File: src/rtl/my_sub_serial.sv
// my_sub_serial: bit-serial subtractor computing A - B, one bit per clock, LSB first.
// The difference is formed as A + ~B + 1: the carry register is seeded with 1 and
// every SHIFT cycle adds one bit of A to the inverted bit of B.
//
// Ports:
//   clk        - sole clock, rising edge
//   rst        - synchronous active-high reset
//   start      - request to compute A - B (accepted only in IDLE)
//   A, B       - LENGTH-bit minuend / subtrahend
//   busy       - high exactly while in SHIFT
//   done       - one-cycle completion pulse (high exactly while in DONE)
//   Result     - difference sign-extended from bit LENGTH-1 to 8 bits
//   f_carry    - carry out of bit LENGTH-1 (1 = no borrow)
//   f_overflow - signed overflow (carry into MSB xor carry out of MSB)
//   f_negativo - Result[LENGTH-1]
//   f_zero     - Result is all zero
module my_sub_serial #(
  parameter int unsigned LENGTH = 5
) (
  input  logic              clk,
  input  logic              rst,
  input  logic              start,
  input  logic [LENGTH-1:0] A,
  input  logic [LENGTH-1:0] B,
  output logic              busy,
  output logic              done,
  output logic [7:0]        Result,
  output logic              f_carry,
  output logic              f_overflow,
  output logic              f_negativo,
  output logic              f_zero
);

  localparam logic [1:0] IDLE  = 2'd0;
  localparam logic [1:0] SHIFT = 2'd1;
  localparam logic [1:0] DONE  = 2'd2;

  localparam logic [2:0] LastBit = 3'(LENGTH - 1);

  logic [1:0]        state_q, state_d;
  // a_q doubles as the result register: each cycle consumes a_q[0] and the new
  // sum bit enters at the MSB, so after LENGTH shifts it holds the difference.
  logic [LENGTH-1:0] a_q, a_d;
  logic [LENGTH-1:0] b_q, b_d;
  logic              carry_q, carry_d;
  logic [2:0]        cnt_q, cnt_d;
  logic [7:0]        result_q, result_d;
  logic              carry_flag_q, carry_flag_d;
  logic              ovf_q, ovf_d;
  logic              neg_q, neg_d;
  logic              zero_q, zero_d;

  logic              a_bit;
  logic              nb_bit;
  logic              sum_bit;
  logic              carry_out;
  logic [LENGTH-1:0] diff;
  logic [7:0]        diff_ext;

  // One full-adder slice on the current bit pair.
  always_comb begin
    a_bit     = a_q[0];
    nb_bit    = ~b_q[0];
    sum_bit   = a_bit ^ nb_bit ^ carry_q;
    carry_out = (a_bit & nb_bit) | (a_bit & carry_q) | (nb_bit & carry_q);
    diff      = {sum_bit, a_q[LENGTH-1:1]};
  end

  // Sign extension written as a loop so LENGTH = 8 needs no zero-width replication.
  always_comb begin
    diff_ext = '0;
    for (int i = 0; i < 8; i++) begin
      int idx;
      idx = (i < int'(LENGTH)) ? i : int'(LENGTH) - 1;
      diff_ext[i] = diff[idx];
    end
  end

  always_comb begin
    state_d      = state_q;
    a_d          = a_q;
    b_d          = b_q;
    carry_d      = carry_q;
    cnt_d        = cnt_q;
    result_d     = result_q;
    carry_flag_d = carry_flag_q;
    ovf_d        = ovf_q;
    neg_d        = neg_q;
    zero_d       = zero_q;
    case (state_q)
      IDLE: begin
        if (start) begin
          a_d     = A;
          b_d     = B;
          carry_d = 1'b1;
          cnt_d   = '0;
          state_d = SHIFT;
        end
      end
      SHIFT: begin
        a_d     = diff;
        b_d     = b_q >> 1;
        carry_d = carry_out;
        cnt_d   = cnt_q + 3'd1;
        if (cnt_q == LastBit) begin
          state_d      = DONE;
          result_d     = diff_ext;
          carry_flag_d = carry_out;
          // carry_q here is the carry into the MSB.
          ovf_d        = carry_q ^ carry_out;
          neg_d        = sum_bit;
          zero_d       = (diff_ext == 8'h00);
        end
      end
      DONE: begin
        state_d = IDLE;
      end
      default: begin
        state_d = IDLE;
      end
    endcase
  end

  always_ff @(posedge clk) begin
    if (rst) begin
      state_q      <= IDLE;
      a_q          <= '0;
      b_q          <= '0;
      carry_q      <= 1'b0;
      cnt_q        <= '0;
      result_q     <= '0;
      carry_flag_q <= 1'b0;
      ovf_q        <= 1'b0;
      neg_q        <= 1'b0;
      zero_q       <= 1'b0;
    end else begin
      state_q      <= state_d;
      a_q          <= a_d;
      b_q          <= b_d;
      carry_q      <= carry_d;
      cnt_q        <= cnt_d;
      result_q     <= result_d;
      carry_flag_q <= carry_flag_d;
      ovf_q        <= ovf_d;
      neg_q        <= neg_d;
      zero_q       <= zero_d;
    end
  end

  assign busy       = (state_q == SHIFT);
  assign done       = (state_q == DONE);
  assign Result     = result_q;
  assign f_carry    = carry_flag_q;
  assign f_overflow = ovf_q;
  assign f_negativo = neg_q;
  assign f_zero     = zero_q;

endmodule

File: config.mk
export PLATFORM = ihp-sg13g2
export DESIGN_NAME = my_sub_serial
export DESIGN_NICKNAME = d
export VERILOG_FILES = /design/src/rtl/my_sub_serial.sv
export SDC_FILE = /design/constraint.sdc
export NUM_CORES = 1
export LEC_CHECK = 0
export BUFFER_PORTS_ARGS = -buffer_cell sg13g2_buf_2
export CAP_MARGIN = 30
export CORE_MARGIN = 25
export CORE_UTILIZATION = 35
export DETAILED_ROUTE_END_ITERATION = 8
export GPL_TIMING_DRIVEN = 0
export PLACE_DENSITY = 0.52
export SLEW_MARGIN = 20
export SYNTH_ARGS = -nofsm -noshare
export SYNTH_HDL_FRONTEND = slang
export SYNTH_SLANG_ARGS = --single-unit
File: constraint.sdc
create_clock -name clk -period 2.47 [get_ports clk]
set_input_delay 0.247 -clock clk [delete_from_list [all_inputs] [get_ports clk]]
set_output_delay 0.247 -clock clk [all_outputs]
set_load 0.005 [all_outputs]
Yosys cells after proc, flatten, opt, wreduce, memory -nomap -nowiden
Index checks and enable logic that the tools add are counted.

word-level totals
  register bits after elaboration = 25
  bits of input ports = 13
  output and inout bits = 14
  word-level logic and storage cells = 42

cells by class
  add/subtract/negate cells = 1
  equality and inequality tests = 5
  multiplexer cells = 11
  bitwise gates (word level) = 9
  reduce and logical (&&, ||, !) cells = 6

operators by type and width
  operator                                                                  count
  5-bit case mux with 2 select lines                                        2
  5-bit 2-to-1 mux                                                          2
  8-bit logical NOT                                                         1
  3-bit case mux with 2 select lines                                        1
  2-bit AND reduction                                                       3
  2-bit 2-to-1 mux                                                          2
  2-bit case mux with 2 select lines                                        1
  3-bit by 1-bit adder with 3-bit output (second input constant)            1
  1-bit AND                                                                 3
  3-bit equality test (second input constant)                               1
  3-bit 2-to-1 mux                                                          1
  1-bit bitwise XOR                                                         3
  2-bit by 1-bit equality test with 1-bit output (second input constant)    1
  2-bit equality test (second input constant)                               1
  2-bit logical NOT                                                         1
  2-bit by 1-bit inequality test with 1-bit output (second input constant)  1
  2-bit inequality test (second input constant)                             1
  1-bit OR                                                                  2
  1-bit case mux with 2 select lines                                        1
  2-bit nonzero test                                                        1
  1-bit 2-to-1 mux                                                          1
  1-bit inverter                                                            1

Depth between registers and ports, before layout
Gate-level depths: netlist (run 1).

  depth in word-level cells = 5
  mapped depth = 6
  depth with buffers taken out = 4

Worst setup path before layout (run 1)
Ideal clock, no wire load.

  path type = flip-flop to flip-flop
  start point = reg state_q[0]
  end point = reg zero_q (netlist: f_zero)
  library setup time = 0.126 ns
  data arrival time = 0.756 ns
  setup slack = 1.588 ns
  cell stages (with the launch flop) = 6
  path buffers = 1
  path through = dfrbpq_1 nand2b_2 nor3_2 buf_8 nand3_1 a21oi_1

between the ends
  word-level cells in the longest chain between the ends = 2

ends and longest elaborated chain
  element                                         RTL line  source
  start: declaration                              40        logic [1:0] state_q, state_d;
  start signal: assignment                        137       state_q <= state_d;
  2-bit by 1-bit equality test with 1-bit output  90        case (state_q)
  2-bit AND reduction (no line)                   n/a
  end signal: assignment                          146       zero_q <= zero_d;
  end: declaration                                51        logic zero_q, zero_d;

Every way passes these cells.
A chain may end at the register's enable or synchronous reset.

Worst setup path in the final report (run 1)
  start point = reg state_q[1]
  end point = out busy

between the ends
  word-level cells in the longest chain between the ends = 1

ends and longest elaborated chain
  element                                         RTL line  source
  2-bit by 1-bit equality test with 1-bit output  150       assign busy = (state_q == SHIFT);
  end: declaration                                25        output logic busy,

Every way passes these cells.

==> results of run 1 <==
-- cell usage after synthesis, drive strengths merged --
library cell / number
a21o: 1
a21oi: 10
a221oi: 1
a22oi: 4
and2: 2
and3: 1
buf: 10
dfrbpq: 24
inv: 4
mux2: 8
nand2: 6
nand2b: 12
nand3: 2
nand3b: 1
nor2: 23
nor2b: 4
nor3: 10
nor4: 1
o21ai: 6
tiehi: 1
xnor2: 2
-- power by group through the flow --
stage	combinational [µW]	sequential [µW]	clock, µW
2_1_floorplan	45.2	559	0
3_3_place_gp	61.0	562	0
3_5_place_dp	64.0	563	0
4_1_cts	64.1	556	161
5_1_grt	72.2	557	179
6_report	63.9	556	154
-- worst reg2reg max path, stage delays in order, from the launching register on --
cell and delay, ns:
dfrbpq_1 0.28, nand2b_2 0.10, nor3_2 0.27, buf_8 0.15, buf_1 0.16, nand3_1 0.11, a21oi_1 0.07
-- worst max path at each step --
stage,from,to,slack (ns),depth (start not counted)
finish,state_q[1]$_SDFFE_PP0P_,busy,1.09,6
global route,state_q[1]$_SDFFE_PP0P_,busy,0.97,6
CTS,state_q[1]$_SDFFE_PP0P_,busy,1.06,6
detailed placement,state_q[0]$_SDFFE_PP0P_,f_zero$_SDFFE_PP0P_,1.18,6
global placement,state_q[0]$_SDFFE_PP0P_,f_zero$_SDFFE_PP0P_,1.39,5
floorplan,state_q[0]$_SDFFE_PP0P_,f_zero$_SDFFE_PP0P_,1.59,5
-- metal layers --
layer / track usage / vias up / wire length [µm]
Metal4: 0 / 0 / 38
Metal5: 0 / - / 0
Metal2: 0.0854 / 428 / 2280
Metal1: - / 564 / -
Metal3: 0.0618 / 8 / 2010
-- kinds of logic (layout without fill, tap and decap cells) --
| kind of cell | Yosys count | in the layout |
|---|---|---|
| other | 1 | 24 |
| AO/OA/AOI/OAI | 22 | 22 |
| XOR/XNOR | 2 | 2 |
| AND/OR/NAND/NOR | 62 | 62 |
| flip-flops | 24 | 24 |
| multiplexers | 8 | 8 |
| buffers and inverters | 14 | 50 |
-- registers in the layout (all words and copies together), names as in the netlist --
register	count
b_q	5
f_zero	1
Result	5
cnt_q	3
f_overflow	1
a_q	5
carry_q	1
f_carry	1
state_q	2
-- layout by cell type (no fill, tap or decap) --
cell and count:
nor3_1 9, a21oi_1 10, tiehi 24, mux2_1 8, nor2b_1 4, o21ai_1 6
and3_1 1, buf_8 1, a22oi_1 4, nand3_1 2, nand2_1 6, buf_1 12
inv_1 4, a21o_1 1, nand2b_1 11, nand3b_1 1, nor2_1 23, and2_1 2
xnor2_1 2, dfrbpq_1 24, buf_4 6, a221oi_1 1, buf_2 27, nand2b_2 1
nor3_2 1, nor4_1 1
-- cell type report --
type                       count  area (µm²)
timing repair buffer          31         272
tie                           24         174
sequential                    24        1180
fill                         383        3250
clock buffer                   5        72.6
inverter                       4        21.8
buffer                        10        98.0
multi-input combinational     94         922
-- stage by stage --
stage / util / setup WS [ns] / area [µm²] / hold WS [ns]
finish: 0.457 / 1.09 / 2740 / 0.234
global route: 0.457 / 0.974 / 2740 / 0.224
CTS: 0.457 / 1.06 / 2740 / 0.225
detailed placement: 0.445 / 1.18 / 2660 / 0.296
global placement: 0.439 / 1.39 / 2630 / 0.293
floorplan: - / 1.59 / 2390 / 0.290
==> reports/results.ini, run 1 <==
[die]
tap_cells = 0
start_util = 0.372
ios = 27
dieWidth_um = 130
core_area_mm2 = 0.00599
die-area_mm2 = 0.0168
chipHeight_um = 130
rows = 20

[power_and_ir_drop]
ir_drop_v = 0.00203
swShare = 0.161
p_sw_uw = 124
p_comb_frac = 0.083
leakagePower_uw = 0.210
p_int_uw = 650
p_seq_frac = 0.718
clkPwrFrac = 0.199
p_per_area_mw_per_mm2 = 283
p_total_uw = 774

[clock_network]
htree_levels = 2
ctsLongestPathBuffers = 2
clk_latency_ns = 0.19
numCtsBuffers = 5
cts_tree = done
cts.hold.buffers_added = 0
postCtsSetupBuffers = 0
cts-root-buf = buf_4
clk_pin_slew_worst_paths_ns = 0.05
cts_resized = 0
cts_sinks = 24

[global_route]
grt.overflow.total = 0
antenna_found_initial = 0
grt_usage = 0.0362
grt_pass1_wl_um = 6830
grt_pass1_vias = 1095
grt_start_max_net_pins = 9

[worst_setup_path]
path_max_fanout = 8
critPathLaunchType = flop
crit_path_end_kind = output pin
path_cells = buf_2 -> nand2b_1 -> buf_4 -> buf_1 -> inv_1 -> buf_2
crit_path_max_incr_delay_ns = 0.18
critical_path_class = reg -> out
cpLargestDelayFamily = buffers and inverters
crit_path_top_delay_cell = dfrbpq_1
reg2reg_from = state_q[0]$_SDFFE_PP0P_
cp_data_arrival_time_ns = 1.13
cpMostUsedCell = buf_2
timing.rr.end = f_zero$_SDFFE_PP0P_
crit_required_ns = 2.22
r2r_slack_ns = 1.20
crit_buf_inv = 5
rr_worst_depth = 6

[layout]
num_antenna_cells = 0
drive_gt1_frac = 0.188
area_delta_synth_final_pct = 23.0
fin_cells = 192
num-nets-final = 207

[routing]
vias_per_cell = 5.21
drtIter0Drc = 26
drc = 0
final_antenna_net_count = 0
num_vias = 1000
drt-pass1-iter-count = 4
routedWlPerCell_um = 22.5
route.final.wire_length_um = 4330

[hold_path]
hold_depth = 3
min_path_type = in -> reg
min_to = a_q[0]$_SDFFE_PP0P_
min_from = A[0]

[yosys]
seq_area_frac_synth = 0.529
ys_types = 26
syn_avg_cell_area_um2 = 16.7
yosysTopAreaCell = dfrbpq_1
ys_ff_latch = 24
synth-simple-area-share = 0.239
synth_comb_area_leader = simple AND/OR/NAND/NOR gates
synth_warnings = 1
postSynthCellCount = 133
synth_compound_area_frac = 0.0970
synth_top_area_share = 0.529
synth_area_mm2 = 0.00222
muxShareOfSynthArea = 0.0653
synth_xor_area_frac = 0.0131
synth.area.top_cells = dfrbpq_1 53%, nor2_1 7.5%, mux2_1 6.5%

[timing]
setup_viol = 0
hold_viol = 0
finalSetupTns_ns = 0
min_period_over_period = 0.558
fmax_ghz = 0.725
min_period_ns = 1.38
drv_fanout = 0
maxSlewViolCount = 0
skew_ns = 0.00305
grt_setup_unrepaired = false
tightest_slew_ns = 0.338
slew_headroom = 0.865

[placed_design]
io_buffers = 26
dpl.hpwl_um = 3530
gp_congestion = 0.498
post-place-cells = 187

[run_status]
status = finished, final reports clean

[run]
drv_cap = 0

Note: power is estimated with default switching activity, not from simulation.
==> run 2: changes to the inputs <==
==> constraint.sdc (replaced) <==
create_clock -name clk -period 1.3 [get_ports clk]
set_input_delay 0.13 -clock clk [delete_from_list [all_inputs] [get_ports clk]]
set_output_delay 0.13 -clock clk [all_outputs]
set_load 0.005 [all_outputs]
==> reports/results.ini, run 2 (synthesis gave the netlist of run 1 again) <==
[run_status]
status = finished, final reports clean  ; unchanged

[power_and_ir_drop]
ir_drop_v = 0.00393  ; was 0.00203 V
p_total_uw = 1470  ; was 774 µW
leakagePower_uw = 0.209  ; was 0.210 µW
p_per_area_mw_per_mm2 = 532  ; was 283 mW/mm²

[routing]
vias_per_cell = 5.21  ; about the same
drc = 0  ; unchanged
wl_metal3_um = 2000  ; was 2010 µm
drt-pass1-iter-count = 4  ; unchanged
dr_wl_metal4_um = 33  ; was 38 µm
top_layer = Metal4  ; unchanged
wl_metal2_um = 2360  ; was 2280 µm
route.final.wire_length_um = 4400  ; was 4330 µm
drtIter0Drc = 25  ; was 26
final_antenna_net_count = 0  ; unchanged
num_vias = 1011  ; was 1000
routedWlPerCell_um = 22.7  ; was 22.5 µm

[clock_network]
ctsLongestPathBuffers = 2  ; unchanged
clk_pin_slew_worst_paths_ns = 0.04  ; was 0.05 ns
clk_latency_ns = 0.19  ; about the same
htree_levels = 2  ; unchanged
cts-root-buf = buf_4  ; unchanged
numCtsBuffers = 5  ; unchanged
cts.hold.buffers_added = 0  ; unchanged
cts_tree = done  ; unchanged
cts_sinks = 24  ; unchanged

[timing]
drv_fanout = 0  ; unchanged
hold_viol = 0  ; unchanged
maxSlewViolCount = 0  ; unchanged
min_period_over_period = 0.871
min_period_ns = 1.13
grt_setup_unrepaired = false  ; unchanged
fin_ws_ns = 0.167  ; was 1.09 ns
tightest_slew_ns = 0.355  ; was 0.338 ns
finalSetupTns_ns = 0  ; unchanged
skew_ns = 0.00362  ; was 0.00305 ns
fmax_ghz = 0.883
setup_viol = 0  ; unchanged
slew_headroom = 0.859  ; was 0.865

[worst_setup_path]
crit_path_top_delay_cell = dfrbpq_1  ; unchanged
crit_path_end_kind = flop  ; was output pin
cpMostUsedCell = buf_8  ; was buf_2
path_max_fanout = 8  ; unchanged
r2r_slack_ns = 0.17  ; was 1.20 ns
timing.rr.end = f_zero$_SDFFE_PP0P_  ; unchanged
cp_data_arrival_time_ns = 1.20  ; was 1.13 ns
reg2reg_from = state_q[0]$_SDFFE_PP0P_  ; unchanged
crit_buf_inv = 3  ; was 5
cpLargestDelayFamily = buffers and inverters  ; unchanged
crit_required_ns = 1.36  ; was 2.22 ns
critPathLaunchType = flop  ; unchanged
crit_path_max_incr_delay_ns = 0.28  ; was 0.18 ns
path_cells = nand2b_2 -> nor3_2 -> buf_8 -> buf_8 -> buf_1 -> nand3_1 -> a21oi_1  ; was buf_2 -> nand2b_1 -> buf_4 -> buf_1 -> inv_1 -> buf_2
rr_worst_depth = 7  ; was 6
critical_path_class = reg -> reg  ; was reg -> out

[placed_design]
io_buffers = 26  ; unchanged
gp_congestion = 0.498  ; unchanged
dp_worst_setup_slack_ns = 0.00701  ; was 1.18 ns
dpl.hpwl_um = 3530  ; unchanged

[die]
dieWidth_um = 130  ; unchanged
tap_cells = 0  ; unchanged
die-area_mm2 = 0.0168  ; unchanged
start_util = 0.372  ; unchanged
rows = 20  ; unchanged
ios = 27  ; unchanged
core_area_mm2 = 0.00599  ; unchanged
chipHeight_um = 130  ; unchanged

[layout]
area_delta_synth_final_pct = 24.6  ; was 23.0%
num_antenna_cells = 0  ; unchanged
drive_gt1_frac = 0.201  ; was 0.188
fillers = 381  ; was 383
final_common_cell = buf_2  ; unchanged
final_cell_mix = 28 x buf_2, 24 x dfrbpq_1, 24 x tiehi, 23 x nor2_1, 12 x buf_1  ; was 27 x buf_2, 24 x dfrbpq_1, 24 x tiehi, 23 x nor2_1, 12 x buf_1
final_util = 0.463  ; was 0.457
seqCellArea_mm2 = 0.00118  ; unchanged
num-nets-final = 209  ; was 207
multi_input_area_um2 = 922  ; unchanged

[global_route]
grt_start_max_net_pins = 9  ; unchanged
antenna_found_initial = 0  ; unchanged
grt_pass1_vias = 1095  ; unchanged
grt_pass1_wl_um = 6830  ; unchanged
grt_usage = 0.0362  ; unchanged
grt.overflow.total = 0  ; unchanged

[hold_path]
min_path_type = in -> reg  ; unchanged
hold_depth = 3  ; unchanged
min_from = A[0]  ; unchanged
min_to = a_q[0]$_SDFFE_PP0P_  ; unchanged

[run]
drv_cap = 0  ; unchanged

run 2: cell count changes in the layout (fill, tap and decap cells not counted), sizes merged:
cell and delta:
buf +2
run 2: cell type report:
type                    instances  share of cell area
multi-input cells              94               0.333
flip-flops and latches         24               0.424
repair buffers                 33               0.110
inverters                       4             0.00851
tie cells                      24              0.0629
plain buffers                  10              0.0354
clock buffers                   5              0.0262
run 2: worst max-delay path by stage:
stage                            start                   to  slack (ns)  depth (start not counted)
6_report       state_q[0]$_SDFFE_PP0P_  f_zero$_SDFFE_PP0P_        0.17                          7
5_1_grt        state_q[0]$_SDFFE_PP0P_  f_zero$_SDFFE_PP0P_        0.07                          7
4_1_cts          cnt_q[0]$_SDFFE_PP0P_  f_zero$_SDFFE_PP0P_       0.002                          6
3_5_place_dp   state_q[0]$_SDFFE_PP0P_  f_zero$_SDFFE_PP0P_       0.007                          6
3_3_place_gp   state_q[0]$_SDFFE_PP0P_  f_zero$_SDFFE_PP0P_        0.22                          5
2_1_floorplan  state_q[0]$_SDFFE_PP0P_  f_zero$_SDFFE_PP0P_        0.42                          5
run 2: repair_timing:
item / in CTS / in global routing
setup endpoints to repair: 1 / 8
resized for setup: 0 / 2
pin swaps: 1 / 1
setup buffers: 0 / 2
run 2: power by group:
group / switching, µW / internal (µW)
clock network: 152 / 142
registers: 22.1 / 1030
logic: 64.5 / 58.6
run 2: worst reg2reg max path, delay by kind of cell (launching register included):
kind            cells  stage delay, ns
flops               1            0.28
buf+inv             3            0.33
simple gates        3            0.32
compound gates      1            0.07
run 2: metrics by stage:
step | std cells | area (µm²) | hold slack [ns]
floorplan | 156 | 2390 | 0.239
global placement | 182 | 2630 | 0.293
detailed placement | 187 | 2660 | 0.296
CTS | 192 | 2740 | 0.108
global route | 194 | 2770 | 0.107
finish | 194 | 2770 | 0.114
run 2: metal layers:
metal,up-vias,track usage
Metal5,-,0
Metal4,0,0
Metal3,10,0.0618
Metal2,434,0.0854
Metal1,567,-
